**config.mk**
```make
export PLATFORM = ihp-sg13g2
export DESIGN_NAME = green_ins_encoder
export DESIGN_NICKNAME = d
export VERILOG_FILES = /design/src/rtl/green_ins_encoder.sv
export SDC_FILE = /design/constraint.sdc
export NUM_CORES = 1
export LEC_CHECK = 0
export BUFFER_PORTS_ARGS = -buffer_cell sg13g2_buf_2
export CAP_MARGIN = 20
export CORE_MARGIN = 30
export CORE_UTILIZATION = 55
export CTS_BUF_LIST = sg13g2_buf_4 sg13g2_buf_8 sg13g2_buf_16
export CTS_CLUSTER_SIZE = 6
export DETAILED_ROUTE_END_ITERATION = 8
export GPL_ROUTABILITY_DRIVEN = 0
export GPL_TIMING_DRIVEN = 0
export HOLD_SLACK_MARGIN = 0.03
export PLACE_DENSITY_LB_ADDON = 0.3
export SLEW_MARGIN = 20
export SYNTH_ARGS = -nofsm -noshare
export SYNTH_HDL_FRONTEND = slang
export SYNTH_SLANG_ARGS = --single-unit
export TNS_END_PERCENT = 50
```
**constraint.sdc**
```tcl
create_clock -name clk -period 1.5 [get_ports clk]
set_clock_uncertainty 0.05 [all_clocks]
set_input_delay 0.3 -clock clk [delete_from_list [all_inputs] [get_ports clk]]
set_output_delay 0.3 -clock clk [all_outputs]
set_load 0.02 [all_outputs]
```
**src/rtl/green_ins_encoder.sv**
```systemverilog
// rtl/green_ins_encoder.sv - request FIFO plus registered instruction word encoder with branch wait/flush
module green_ins_encoder #(
  parameter int DEPTH   = 4,
  parameter int BR_WAIT = 2
) (
  input  logic        clk,
  input  logic        rst_n,
  input  logic        req_valid,
  output logic        req_ready,
  input  logic [1:0]  req_op,
  input  logic        req_sel,
  input  logic [10:0] req_imm,
  output logic [15:0] ins,
  output logic        ins_valid,
  input  logic        ins_ready,
  input  logic        br_flag,
  output logic        flush,
  output logic [7:0]  ins_count
);

  localparam int AW = (DEPTH > 1) ? $clog2(DEPTH) : 1;
  localparam logic [AW:0] FULL_CNT = (AW + 1)'(DEPTH);
  localparam logic [3:0]  OP_BR    = 4'b0011;

  typedef enum logic {RUN, BRW} state_t;

  state_t        state;
  logic [15:0]   mem [DEPTH];
  logic [AW-1:0] wr_ptr;
  logic [AW-1:0] rd_ptr;
  logic [AW:0]   count;
  logic [3:0]    wait_cnt;

  logic        full;
  logic        empty;
  logic        push;
  logic        pop;
  logic        consume;
  logic        consume_br;
  logic [15:0] enc;

  assign full       = (count == FULL_CNT);
  assign empty      = (count == '0);
  assign enc        = {2'b00, req_op, req_sel, req_imm};
  assign req_ready  = rst_n && (state == RUN) && !full && !flush;
  assign push       = req_valid && req_ready;
  assign consume    = ins_valid && ins_ready;
  assign consume_br = consume && (ins[15:12] == OP_BR);
  // The edge that retires a branch is the first edge of the wait: nothing behind it may be issued.
  assign pop        = (state == RUN) && !empty && (!ins_valid || ins_ready) && !consume_br;

  always_ff @(posedge clk) begin
    if (push) begin
      mem[wr_ptr] <= enc;
    end
  end

  always_ff @(posedge clk) begin
    if (!rst_n) begin
      state     <= RUN;
      wr_ptr    <= '0;
      rd_ptr    <= '0;
      count     <= '0;
      ins       <= 16'h0000;
      ins_valid <= 1'b0;
      flush     <= 1'b0;
      ins_count <= 8'd0;
      wait_cnt  <= 4'd0;
    end else begin
      flush <= 1'b0;

      if (push) begin
        wr_ptr <= wr_ptr + 1'b1;
      end

      if (pop) begin
        rd_ptr    <= rd_ptr + 1'b1;
        ins       <= mem[rd_ptr];
        ins_valid <= 1'b1;
      end else if (consume) begin
        ins_valid <= 1'b0;
      end

      case ({push, pop})
        2'b10:   count <= count + 1'b1;
        2'b01:   count <= count - 1'b1;
        default: count <= count;
      endcase

      if (consume) begin
        ins_count <= ins_count + 8'd1;
      end

      case (state)
        RUN: begin
          if (consume_br) begin
            state    <= BRW;
            wait_cnt <= 4'(BR_WAIT);
          end
        end
        BRW: begin
          wait_cnt <= wait_cnt - 4'd1;
          if (wait_cnt == 4'd1) begin
            state <= RUN;
            // Taken branch: everything queued behind it belongs to the wrong path.
            if (br_flag) begin
              wr_ptr <= '0;
              rd_ptr <= '0;
              count  <= '0;
              flush  <= 1'b1;
            end
          end
        end
        default: state <= RUN;
      endcase
    end
  end

endmodule

```
==> impl_metrics.sql, run 1 <==
INSERT INTO impl_metrics (metric_group, metric, value, unit) VALUES
('run_status', 'status', 'finished with violations', ''),
('run_status', 'violated_checks', 'fanout limit', ''),
('synth', 'mappedNetlistArea', '0.007619', 'mm^2'),
('hold_path', 'min_path_type', 'in -> reg', ''),
('sta', 'finalCritPeriodShare', '0.9527', ''),
('sta', 'setup_viol_count_final', '0', ''),
('placement', 'port_buffers', '43', ''),
('synth', 'synthTopCellsByArea', 'dfrbpq_1, mux2_1, mux4_1, a21oi_1, nand2_1', ''),
('layout', 'num_antenna_cells', '0', ''),
('die', 'fp.dieArea', '0.03158', 'mm^2'),
('worst_setup_path', 'timing.critical_path.to_type', 'register', ''),
('global_route', 'first_global_vias', '2998', ''),
('die', 'n_tap_cell', '0', ''),
('clocking', 'clock_path_buffers', '2', ''),
('clocking', 'numClockSinks', '92', ''),
('route', 'wl_metal3', '5.442', 'mm'),
('pwr', 'power.density', '904.1', 'mW/mm^2'),
('global_route', 'grt_max_degree', '17', ''),
('sta', 'unrepaired_setup_endpoints_after_global_routing', 'yes', ''),
('hold_path', 'min_from', 'ins_ready', ''),
('synth', 'synth_commonest_cells', 'dfrbpq_1, mux2_1, nand2_1', ''),
('die', 'fp-row-count', '31', ''),
('sta', 'final_max_slew_viol_count', '0', ''),
('clocking', 'h_tree_levels', '4', ''),
('worst_setup_path', 'rr_worst_depth', '9', ''),
('sta', 'hold_viol_final', '0', ''),
('clocking', 'clk-insertion-delay-late', '460', 'ps'),
('pwr', 'worst_vdd_ir', '0.01974', 'V'),
('sta', 'drv_fanout', '1', ''),
('clocking', 'ctsRootBufferMaster', 'buf_4', ''),
('layout', 'multi_input_area', '0.002816', 'mm^2'),
('worst_setup_path', 'ff2ff_setup_slack', '70', 'ps'),
('placement', 'pre_cts_slack', '-344.7', 'ps'),
('sta', 'worst_slack', '70.91', 'ps'),
('worst_setup_path', 'rr_endpoint', 'mem[1][7]', ''),
('sta', 'time_the_final_worst_path_needs_with_i_o_delays_and_setup', '1429', 'ps'),
('route', 'metal4_length', '133', 'um'),
('die', 'boundaryPins', '46', ''),
('placement', 'number_of_cells_in_the_design_after_placement', '469', ''),
('route', 'wl_metal2', '7.452', 'mm'),
('synth', 'count_of_yosys_warnings_during_synthesis', '1', ''),
('layout', 'utilization', '0.7203', ''),
('layout', 'area_growth', '29.75', '%'),
('layout', 'final_instance_count_without_filler_cells', '512', ''),
('global_route', 'total_global_route_track_usage', '0.05809', ''),
('placement', 'place_area', '0.008771', 'mm^2'),
('hold_path', 'worstHoldPathCells', '4', ''),
('route', 'routed-via-count', '2741', ''),
('route', 'route.antenna.remaining_nets', '0', ''),
('route', 'drt_drc_violations_left', '0', ''),
('die', 'die_width', '177.7', 'um'),
('global_route', 'grt_first_pass_wirelength', '20.48', 'mm'),
('pwr', 'cellLeakagePower', '322.5', 'nW'),
('die', 'placeable_core_area', '0.01372', 'mm^2'),
('synth', 'synth_top_area_frac', '0.5916', ''),
('route', 'detail_route.vias_per_cell', '5.354', ''),
('worst_setup_path', 'crit-reg2reg-launch', 'state', ''),
('route', 'route.detailed.wl_per_inst', '25.44', 'um'),
('route', 'drt_first_iter_violations', '104', ''),
('worst_setup_path', 'worst_setup_path_start_kind', 'register', ''),
('worst_setup_path', 'critical_path_arrival', '1720', 'ps'),
('synth', 'ys_seq_area_frac', '0.5916', ''),
('synth', 'synth_top_cell_by_area', 'dfrbpq_1', ''),
('synth', 'postSynthRegisterBits', '92', ''),
('sta', 'slew_margin_rel', '0.8704', ''),
('pwr', 'p_total', '8.937', 'mW'),
('synth', 'netlist-cell-type-count', '31', ''),
('clocking', 'tritoncts', 'built', ''),
('global_route', 'antenna_found_initial', '0', ''),
('layout', 'filler_cell_count', '552', ''),
('worst_setup_path', 'crit_path_max_fanout', '8', '');
how the worst max path moves through the flow:
stage / start / endpoint / slack [ps]
5_1_grt: state / mem[2][0] / -20
3_5_place_dp: rst_n / mem[0][8] / -340
6_report: state / mem[1][7] / 70
4_1_cts: state / mem[2][1] / 1
3_3_place_gp: rst_n / mem[0][8] / -60
2_1_floorplan: state / mem[0][10] / 280
per-layer routing:
layer	GRT usage	share of wire
Metal2	0.1513	0.57
Metal3	0.08804	0.42
Metal4	0	0.010
Metal5	0	0
kinds of logic (layout without fill, tap and decap cells):
group,count (synthesis),count (layout),share of synthesized area
AND/OR/NAND/NOR,88,88,0.1026
other,2,94,0.001905
buffers and inverters,27,126,0.03787
flip-flops,92,92,0.5916
multiplexers,72,72,0.2081
XOR/XNOR,13,13,0.02477
AO/OA/AOI/OAI,27,27,0.03310
placed cells by master (no fill, tap or decap), drive strengths merged, types with 5 or more instances in the layout:
master,n
mux4,14
buf,98
a21oi,20
xnor2,7
nor2,19
mux2,58
o21ai,5
nand3,6
tiehi,92
inv,12
xor2,6
nor3,8
dfrbpq,92
nand2,23
dlygate4sd3,16
nand2b,18
layout make-up:
cell class	count	share of cell area
clock buffer	17	0.07489
multi-input combinational	200	0.2849
sequential	92	0.4563
timing repair buffer	78	0.08352
buffer	19	0.02478
inverter	8	0.004405
tie	94	0.06902
clock inverter	4	0.002203
registers in the layout, indices dropped and copies added, names as in the netlist:
signal	flops
count	3
flush	1
ins	14
ins_count	8
ins_valid	1
mem	56
rd_ptr	2
state	1
wait_cnt	4
wr_ptr	2
where the power goes:
| group | internal (mW) | switching [mW] |
|---|---|---|
| logic | 1.10 | 0.858 |
| registers | 4.35 | 0.271 |
| clock network | 1.63 | 0.721 |
through the flow:
stage	hold slack [ps]	setup TNS [ps]
2_1_floorplan	244.9	0
3_3_place_gp	243.5	-555.1
3_5_place_dp	249.0	-7327
4_1_cts	72.04	0
5_1_grt	61.77	-47.01
6_report	81.43	0
critical path: stages (launching register included):
cell	delay (ps)
dfrbpq_1	180
buf_8	70
nand2b_2	110
or3_1	170
nor2_2	130
nand3b_1	110
buf_4	130
buf_8	90
buf_4	110
mux2_1	150
timing repair:
item                                    in CTS  in global routing
pin swaps                                    2                  3
cloned                                       0                  0
endpoints found under the setup margin      35                 50
resized for setup                            7                  7
setup buffers                                1                  5
hold endpoints to repair                    60                  0
hold buffers                                16                  0
Note: power is estimated with default switching activity, not from simulation.
==> run 2, diff against run 1 <==
- ABC_AREA: not set -> 1
- HOLD_SLACK_MARGIN: 0.03 -> not set
==> run 2 against run 1 <==
The flow still finishes with violations (fanout limit). Non-clock buffer count grew 2. Wire length grew 22%. Clock-buffer cell count is the same. Design area shrank 0.72%. Die area grew 0.57%.
==> impl_metrics.sql, run 2 <==
INSERT INTO impl_metrics (metric_group, metric, value, unit) VALUES
('run_status', 'status', 'finished with violations', ''),
('run_status', 'violated_checks', 'fanout limit', ''),
('synth', 'ys_seq_area_frac', '0.5865', ''),
('route', 'wl', '15.86', 'mm'),
('layout', 'layout_common_cells', 'o21ai_1, tiehi, dfrbpq_1', ''),
('clocking', 'numCtsBuffers', '17', ''),
('synth', 'synth_mux_area_frac', '0', ''),
('clocking', 'clock_path_buffers', '2', ''),
('synth', 'synth_top_cell_by_area', 'dfrbpq_1', ''),
('route', 'drtPass1Iterations', '4', ''),
('layout', 'final_instance_count_without_filler_cells', '667', ''),
('sta', 'time_the_final_worst_path_needs_with_i_o_delays_and_setup', '1404', 'ps'),
('worst_setup_path', 'timing.critical_path.required', '1790', 'ps'),
('worst_setup_path', 'rr_endpoint', 'mem[0][11]', ''),
('sta', 'slew_margin_rel', '0.8687', ''),
('layout', 'max_reg_flops', '56', ''),
('synth', 'netlist-cell-type-count', '26', ''),
('sta', 'timing_worst_slew_pin_value', '329.3', 'ps'),
('worst_setup_path', 'cp_capture_point', 'ins[1]', ''),
('pwr', 'worst_vdd_ir', '0.01559', 'V'),
('synth', 'synth_commonest_cells', 'o21ai_1, dfrbpq_1, nand2_1', ''),
('route', 'route.antenna.remaining_nets', '0', ''),
('placement', 'number_of_cells_in_the_design_after_placement', '641', ''),
('sta', 'hold_viol_final', '0', ''),
('sta', 'drv_fanout', '1', ''),
('worst_setup_path', 'critical_path.cell_chain', 'dlygate4sd3_1 -> buf_2 -> nand2_2 -> nor2_1 -> nor2_1 -> nand2_1 -> buf_2 -> buf_2 -> buf_1 -> buf_2 -> a21oi_1', ''),
('die', 'chipHeight', '178.2', 'um'),
('worst_setup_path', 'crit_buf_inv', '6', ''),
('clocking', 'clk_pin_slew', '40', 'ps'),
('die', 'fp.dieArea', '0.03176', 'mm^2'),
('die', 'die_width', '178.2', 'um'),
('clocking', 'ctsRootBufferMaster', 'buf_4', ''),
('synth', 'post-synth-top-count-cell', 'o21ai_1', ''),
('placement', 'post-dp-hpwl', '12.18', 'mm'),
('synth', 'postSynth.topFlopCell', 'dfrbpq_1', ''),
('run', 'max_cap_viols', '0', ''),
('sta', 'unrepaired_setup_endpoints_after_global_routing', 'no', ''),
('worst_setup_path', 'crit-reg2reg-launch', 'count[1]', ''),
('die', 'placeable_core_area', '0.01378', 'mm^2'),
('worst_setup_path', 'rr_worst_depth', '11', ''),
('global_route', 'grt_first_pass_wirelength', '24.86', 'mm'),
('hold_path', 'min_path_type', 'in -> reg', ''),
('route', 'drt_first_iter_violations', '315', ''),
('clocking', 'h_tree_levels', '4', ''),
('layout', 'leading_cell_type_in_the_layout_fill_and_taps_excluded', 'o21ai_1', ''),
('pwr', 'power.density', '890.9', 'mW/mm^2'),
('die', 'n_tap_cell', '0', ''),
('worst_setup_path', 'cpMostUsedCell', 'buf_2', ''),
('sta', 'fmax', '712.1', 'MHz'),
('layout', 'layout-drive-gt1-share', '0.1514', ''),
('worst_setup_path', 'cell_type_group_with_the_largest_total_delay_on_the_critical_path', 'buffers and inverters', ''),
('worst_setup_path', 'crit_path_max_incr_delay', '350', 'ps'),
('layout', 'utilization', '0.7122', ''),
('global_route', 'first_global_vias', '3801', ''),
('worst_setup_path', 'critical_setup_path_class', 'in -> reg', ''),
('layout', 'multi_input_area', '0.002615', 'mm^2'),
('synth', 'synth_comb_area_leader', 'compound AO/OA/AOI/OAI gates', ''),
('route', 'detail_route.vias_per_cell', '5.561', ''),
('global_route', 'antenna_found_initial', '0', ''),
('layout', 'largest_register', 'mem', ''),
('worst_setup_path', 'crit_cells', '11', ''),
('worst_setup_path', 'worst_path_max_delay_cell', 'dlygate4sd3_1', ''),
('synth', 'synthTopCellsByArea', 'dfrbpq_1, o21ai_1, nand2_1, a21oi_1, inv_1', ''),
('worst_setup_path', 'crit_path_max_fanout', '8', ''),
('global_route', 'overflow', '0', ''),
('worst_setup_path', 'timing.critical_path.to_type', 'register', ''),
('route', 'route.detailed.wl_per_inst', '23.78', 'um'),
('layout', 'reg.largest.list', 'mem (56), ins (14), ins_count (8)', ''),
('worst_setup_path', 'ff2ff_setup_slack', '110', 'ps'),
('route', 'wl_metal2', '8.420', 'mm'),
('hold_path', 'worstHoldPathCells', '3', ''),
('layout', 'filler_cell_count', '633', ''),
('layout', 'area_growth', '27.72', '%'),
('layout', 'final_net_count', '684', ''),
('synth', 'synth_top_area_frac', '0.5865', ''),
('pwr', 'cellLeakagePower', '310.5', 'nW'),
('synth', 'synth.avg_cell_area', '16.01', 'um^2'),
('global_route', 'grt_max_degree', '17', ''),
('die', 'fp-row-count', '31', ''),
('die', 'starting_density_of_the_core', '0.5576', ''),
('worst_setup_path', 'critical_path_arrival', '1690', 'ps'),
('route', 'wl_metal3', '6.432', 'mm'),
('global_route', 'total_global_route_track_usage', '0.06963', ''),
('worst_setup_path', 'worst_setup_path_start_kind', 'input pin', ''),
('die', 'boundaryPins', '46', ''),
('synth', 'mappedNetlistArea', '0.007684', 'mm^2'),
('route', 'metal4_length', '963', 'um'),
('synth', 'synth_xor_xnor_area_share', '0.003778', ''),
('synth', 'synth-simple-area-share', '0.1551', ''),
('clocking', 'tritoncts', 'built', ''),
('layout', 'regArea', '0.004509', 'mm^2'),
('sta', 'finalCritPeriodShare', '0.9362', ''),
('synth', 'postSynthCellCount', '480', ''),
('layout', 'num_antenna_cells', '0', ''),
('synth', 'postSynthRegisterBits', '92', ''),
('clocking', 'clk-insertion-delay-late', '460', 'ps'),
('clocking', 'numClockSinks', '92', ''),
('sta', 'setup_viol_count_final', '0', ''),
('sta', 'final_max_slew_viol_count', '0', ''),
('route', 'routed-via-count', '3709', ''),
('route', 'drt_drc_violations_left', '0', ''),
('worst_setup_path', 'crit_start', 'ins_ready', ''),
('synth', 'count_of_yosys_warnings_during_synthesis', '1', ''),
('placement', 'port_buffers', '43', ''),
('synth', 'area_fraction_in_compound_gates_after_synthesis', '0.1813', '');
-- run 2: cell types whose count changed after synthesis, sizes merged, moves of 16 or more --
cell    delta
o21ai    +112
nand2     +59
mux2      -58
nor2      +17
inv       +48
nand2b    -16
-- run 2: layer usage --
metal,GRT usage,vias to the layer above,part of all wire
Metal1,-,1918,-
Metal2,0.1799,1644,0.53
Metal3,0.1035,144,0.41
Metal4,0.004097,3,0.061
Metal5,0,-,0.0026
-- run 2: stage by stage --
step / hold slack (ps) / TNS [ps] / setup WS (ps) / power, mW / cell area [um^2]
finish: 26.82 / 0 / 95.76 / 8.744 / 9814
CTS: 3.945 / 0 / 6.322 / 8.727 / 9740
global placement: 225.9 / 0 / 55.23 / 6.153 / 8742
detailed placement: 229.2 / -11160 / -285.9 / 6.317 / 8930
floorplan: 217.6 / 0 / 320.1 / 5.673 / 8352
global route: 7.435 / 0 / 2.683 / 9.133 / 9814
-- run 2: area by class of cell --
type	count	area share
flip-flops and latches	92	0.4594
multi-input cells	305	0.2664
clock buffers	17	0.07543
repair buffers	74	0.07099
tie cells	94	0.06951
inverters	56	0.03143
plain buffers	25	0.02459
clock inverters	4	0.002219
-- run 2: what timing repair did --
item,in CTS,in global routing
pin swaps,1,0
setup buffers,1,2
hold buffers,1,1
gates resized for setup,9,16
endpoints found under the hold margin,1,1
setup endpoints to repair,43,50
-- run 2: worst min-delay path by stage --
stage	start	endpoint	slack, ps
final	req_imm[0]	mem[1][0]	30
after global routing	req_imm[9]	mem[0][9]	7
after CTS	br_flag	flush	4
after detailed placement	ins[4]	ins[4]	230
after global placement	ins[7]	ins[7]	230
after floorplan	mem[2][0]	mem[2][0]	220
-- run 2: kinds of logic after synthesis --
kind of cell           count (synthesis)
buffers and inverters                 81
other                                  2
flip-flops                            92
AND/OR/NAND/NOR                      150
XOR/XNOR                               2
AO/OA/AOI/OAI                        153
-- run 2: power breakdown --
group | internal, mW | switching (mW) | total (mW)
sequential | 4.28 | 0.236 | 4.52
combinational | 0.667 | 1.17 | 1.84
clock | 1.64 | 0.745 | 2.38
total | 6.59 | 2.16 | 8.74
-- run 2: tightest hold or removal path, stage by stage --
cell and delay (ps):
buf_2 60, inv_1 70, o21ai_1 70
==> run 3, diff against run 2 <==
==> constraint.sdc (replaced) <==
create_clock -name clk -period 1.5 [get_ports clk]
set_clock_uncertainty 0.05 [all_clocks]
set_input_delay 0.375 -clock clk [delete_from_list [all_inputs] [get_ports clk]]
set_output_delay 0.375 -clock clk [all_outputs]
set_load 0.02 [all_outputs]
==> run 3 against run 2 <==
The run still ends with fanout limit unresolved. Largest cell class unchanged. Worst setup slack lost 20 ps. Die area is the same. Global-route usage is essentially flat. Flip-flop and latch count is the same. Critical path depth shrank 6. Via count is essentially flat. Critical endpoint is now req_ready. Power is essentially flat. Critical path type is now reg -> out. Wire length shrank 0.31%. Non-clock buffer count is the same.
==> impl_metrics.sql, run 3 (synthesis gave the netlist of run 2 again) <==
INSERT INTO impl_metrics (metric_group, metric, value, unit) VALUES
('route', 'detail_route.vias_per_cell', '5.559', ''),
('clocking', 'tritoncts', 'built', ''),
('worst_setup_path', 'critical_path_arrival', '1000', 'ps'),
('run_status', 'status', 'finished with violations', ''),
('run_status', 'violated_checks', 'fanout limit', ''),
('layout', 'max_reg_flops', '56', ''),
('layout', 'final_net_count', '684', ''),
('clocking', 'numCtsBuffers', '17', ''),
('placement', 'post-dp-hpwl', '12.18', 'mm'),
('worst_setup_path', 'timing.critical_path.to_type', 'primary output', ''),
('worst_setup_path', 'rr_worst_depth', '9', ''),
('run', 'max_cap_viols', '0', ''),
('global_route', 'first_global_vias', '3799', ''),
('route', 'metal4_length', '684', 'um'),
('sta', 'drv_fanout', '1', ''),
('die', 'die_width', '178.2', 'um'),
('placement', 'port_buffers', '43', ''),
('placement', 'place_area', '0.008930', 'mm^2'),
('route', 'route.detailed.wl_per_inst', '23.70', 'um'),
('route', 'wl_metal3', '6.548', 'mm'),
('sta', 'setup_viol_count_final', '0', ''),
('pwr', 'cellLeakagePower', '311.2', 'nW'),
('clocking', 'clk-insertion-delay-late', '460', 'ps'),
('placement', 'number_of_cells_in_the_design_after_placement', '641', ''),
('clocking', 'clk_pin_slew', '40', 'ps'),
('die', 'chipHeight', '178.2', 'um'),
('route', 'drt_first_iter_violations', '286', ''),
('global_route', 'antenna_found_initial', '0', ''),
('sta', 'finalCritPeriodShare', '0.9492', ''),
('clocking', 'numClockSinks', '92', ''),
('die', 'starting_density_of_the_core', '0.5576', ''),
('route', 'drtPass1Iterations', '4', ''),
('sta', 'slew_margin_rel', '0.8680', ''),
('layout', 'area_growth', '27.32', '%'),
('worst_setup_path', 'crit-reg2reg-launch', 'state', ''),
('global_route', 'overflow', '0', ''),
('layout', 'layout-drive-gt1-share', '0.1499', ''),
('die', 'placeable_core_area', '0.01378', 'mm^2'),
('die', 'n_tap_cell', '0', ''),
('sta', 'final_max_slew_viol_count', '0', ''),
('layout', 'final_instance_count_without_filler_cells', '667', ''),
('worst_setup_path', 'timing.critical_path.required', '1070', 'ps'),
('worst_setup_path', 'worst_setup_path_start_kind', 'register', ''),
('clocking', 'ctsRootBufferMaster', 'buf_4', ''),
('layout', 'filler_cell_count', '636', ''),
('sta', 'timing_worst_slew_pin_value', '331.1', 'ps'),
('clocking', 'h_tree_levels', '4', ''),
('hold_path', 'min_from', 'ins_ready', ''),
('layout', 'leading_cell_type_in_the_layout_fill_and_taps_excluded', 'o21ai_1', ''),
('sta', 'hold_viol_final', '0', ''),
('route', 'routed-via-count', '3708', ''),
('die', 'fp-row-count', '31', ''),
('worst_setup_path', 'critical_setup_path_class', 'reg -> out', ''),
('pwr', 'power.density', '894.2', 'mW/mm^2'),
('layout', 'largest_register', 'mem', ''),
('hold_path', 'min_path_type', 'in -> reg', ''),
('route', 'route.antenna.remaining_nets', '0', ''),
('die', 'fp.dieArea', '0.03176', 'mm^2'),
('worst_setup_path', 'rr_endpoint', 'mem[2][13]', ''),
('layout', 'num_antenna_cells', '0', ''),
('sta', 'fmax', '702.4', 'MHz'),
('sta', 'unrepaired_setup_endpoints_after_global_routing', 'no', ''),
('sta', 'time_the_final_worst_path_needs_with_i_o_delays_and_setup', '1424', 'ps'),
('route', 'wl_metal2', '8.569', 'mm'),
('global_route', 'total_global_route_track_usage', '0.06966', ''),
('worst_setup_path', 'ff2ff_setup_slack', '80', 'ps'),
('pwr', 'worst_vdd_ir', '0.01554', 'V'),
('route', 'drt_drc_violations_left', '0', ''),
('global_route', 'grt_max_degree', '17', ''),
('clocking', 'clock_path_buffers', '2', ''),
('die', 'boundaryPins', '46', ''),
('layout', 'layout_common_cells', 'o21ai_1, tiehi, dfrbpq_1', ''),
('global_route', 'grt_first_pass_wirelength', '24.87', 'mm'),
('hold_path', 'worstHoldPathCells', '3', ''),
('route', 'wl', '15.81', 'mm'),
('layout', 'design_area', '0.009783', 'mm^2'),
('hold_path', 'min_delay_worst_endpoint', 'ins_count[0]', ''),
('worst_setup_path', 'crit_path_max_fanout', '3', ''),
('layout', 'reg.largest.list', 'mem (56), ins (14), ins_count (8)', '');
-- run 3: worst max path at each step --
stage | from | endpoint | slack (ps) | cells past startpoint
detailed placement | rst_n | mem[3][6] | -360 | 11
global route | count[0] | req_ready | 0.5 | 5
CTS | state | mem[2][13] | 6 | 9
floorplan | rst_n | mem[1][10] | 250 | 7
global placement | rst_n | mem[1][9] | -20 | 8
finish | count[0] | req_ready | 80 | 5
-- run 3: area by class of cell --
| class | count | area (um^2) | share of cell area |
|---|---|---|---|
| plain buffers | 25 | 241.3 | 0.02467 |
| clock buffers | 17 | 740.3 | 0.07567 |
| clock inverters | 4 | 21.77 | 0.002226 |
| inverters | 56 | 308.4 | 0.03153 |
| multi-input cells | 305 | 2615 | 0.2672 |
| flip-flops and latches | 92 | 4509 | 0.4609 |
| tie cells | 94 | 682.2 | 0.06973 |
| repair buffers | 74 | 665.9 | 0.06806 |
-- run 3: routing by layer --
layer	vias up	track usage	share of wire
Metal5	-	0	0.00044
Metal4	2	0.004097	0.043
Metal3	131	0.1036	0.41
Metal2	1656	0.1799	0.54
Metal1	1919	-	-
-- run 3: power by group --
part	internal [mW]	total (mW)	switching [mW]
Clock	1.64	2.38	0.745
Sequential	4.28	4.52	0.237
Combinational	0.670	1.84	1.17
Total	6.59	8.75	2.16
-- run 3: through the flow --
step	total power, mW	setup WS, ps	hold WS (ps)	util	TNS, ps
after floorplan	5.673	245.1	217.6	-	0
after global placement	6.153	-19.77	225.9	0.6344	-379.0
after detailed placement	6.317	-360.9	229.2	0.6481	-15870
after CTS	8.725	6.322	60.82	0.7056	0
after global routing	9.139	0.5418	71.56	0.7099	0
final	8.748	76.24	80.17	0.7099	0
-- run 3: what timing repair did --
action	CTS	global route
setup endpoints to repair	43	51
cloned	0	0
pin swaps	1	1
resized for setup	9	13
endpoints found under the hold margin	0	0
hold buffers	0	0
setup buffers	1	4
-- run 3: worst max-delay path, cell delays in order, from the launching register on --
cell and delay [ps]:
dfrbpq_1 200, nor2_2 80, nand2_1 70, nand2_1 60, inv_1 30, buf_2 90
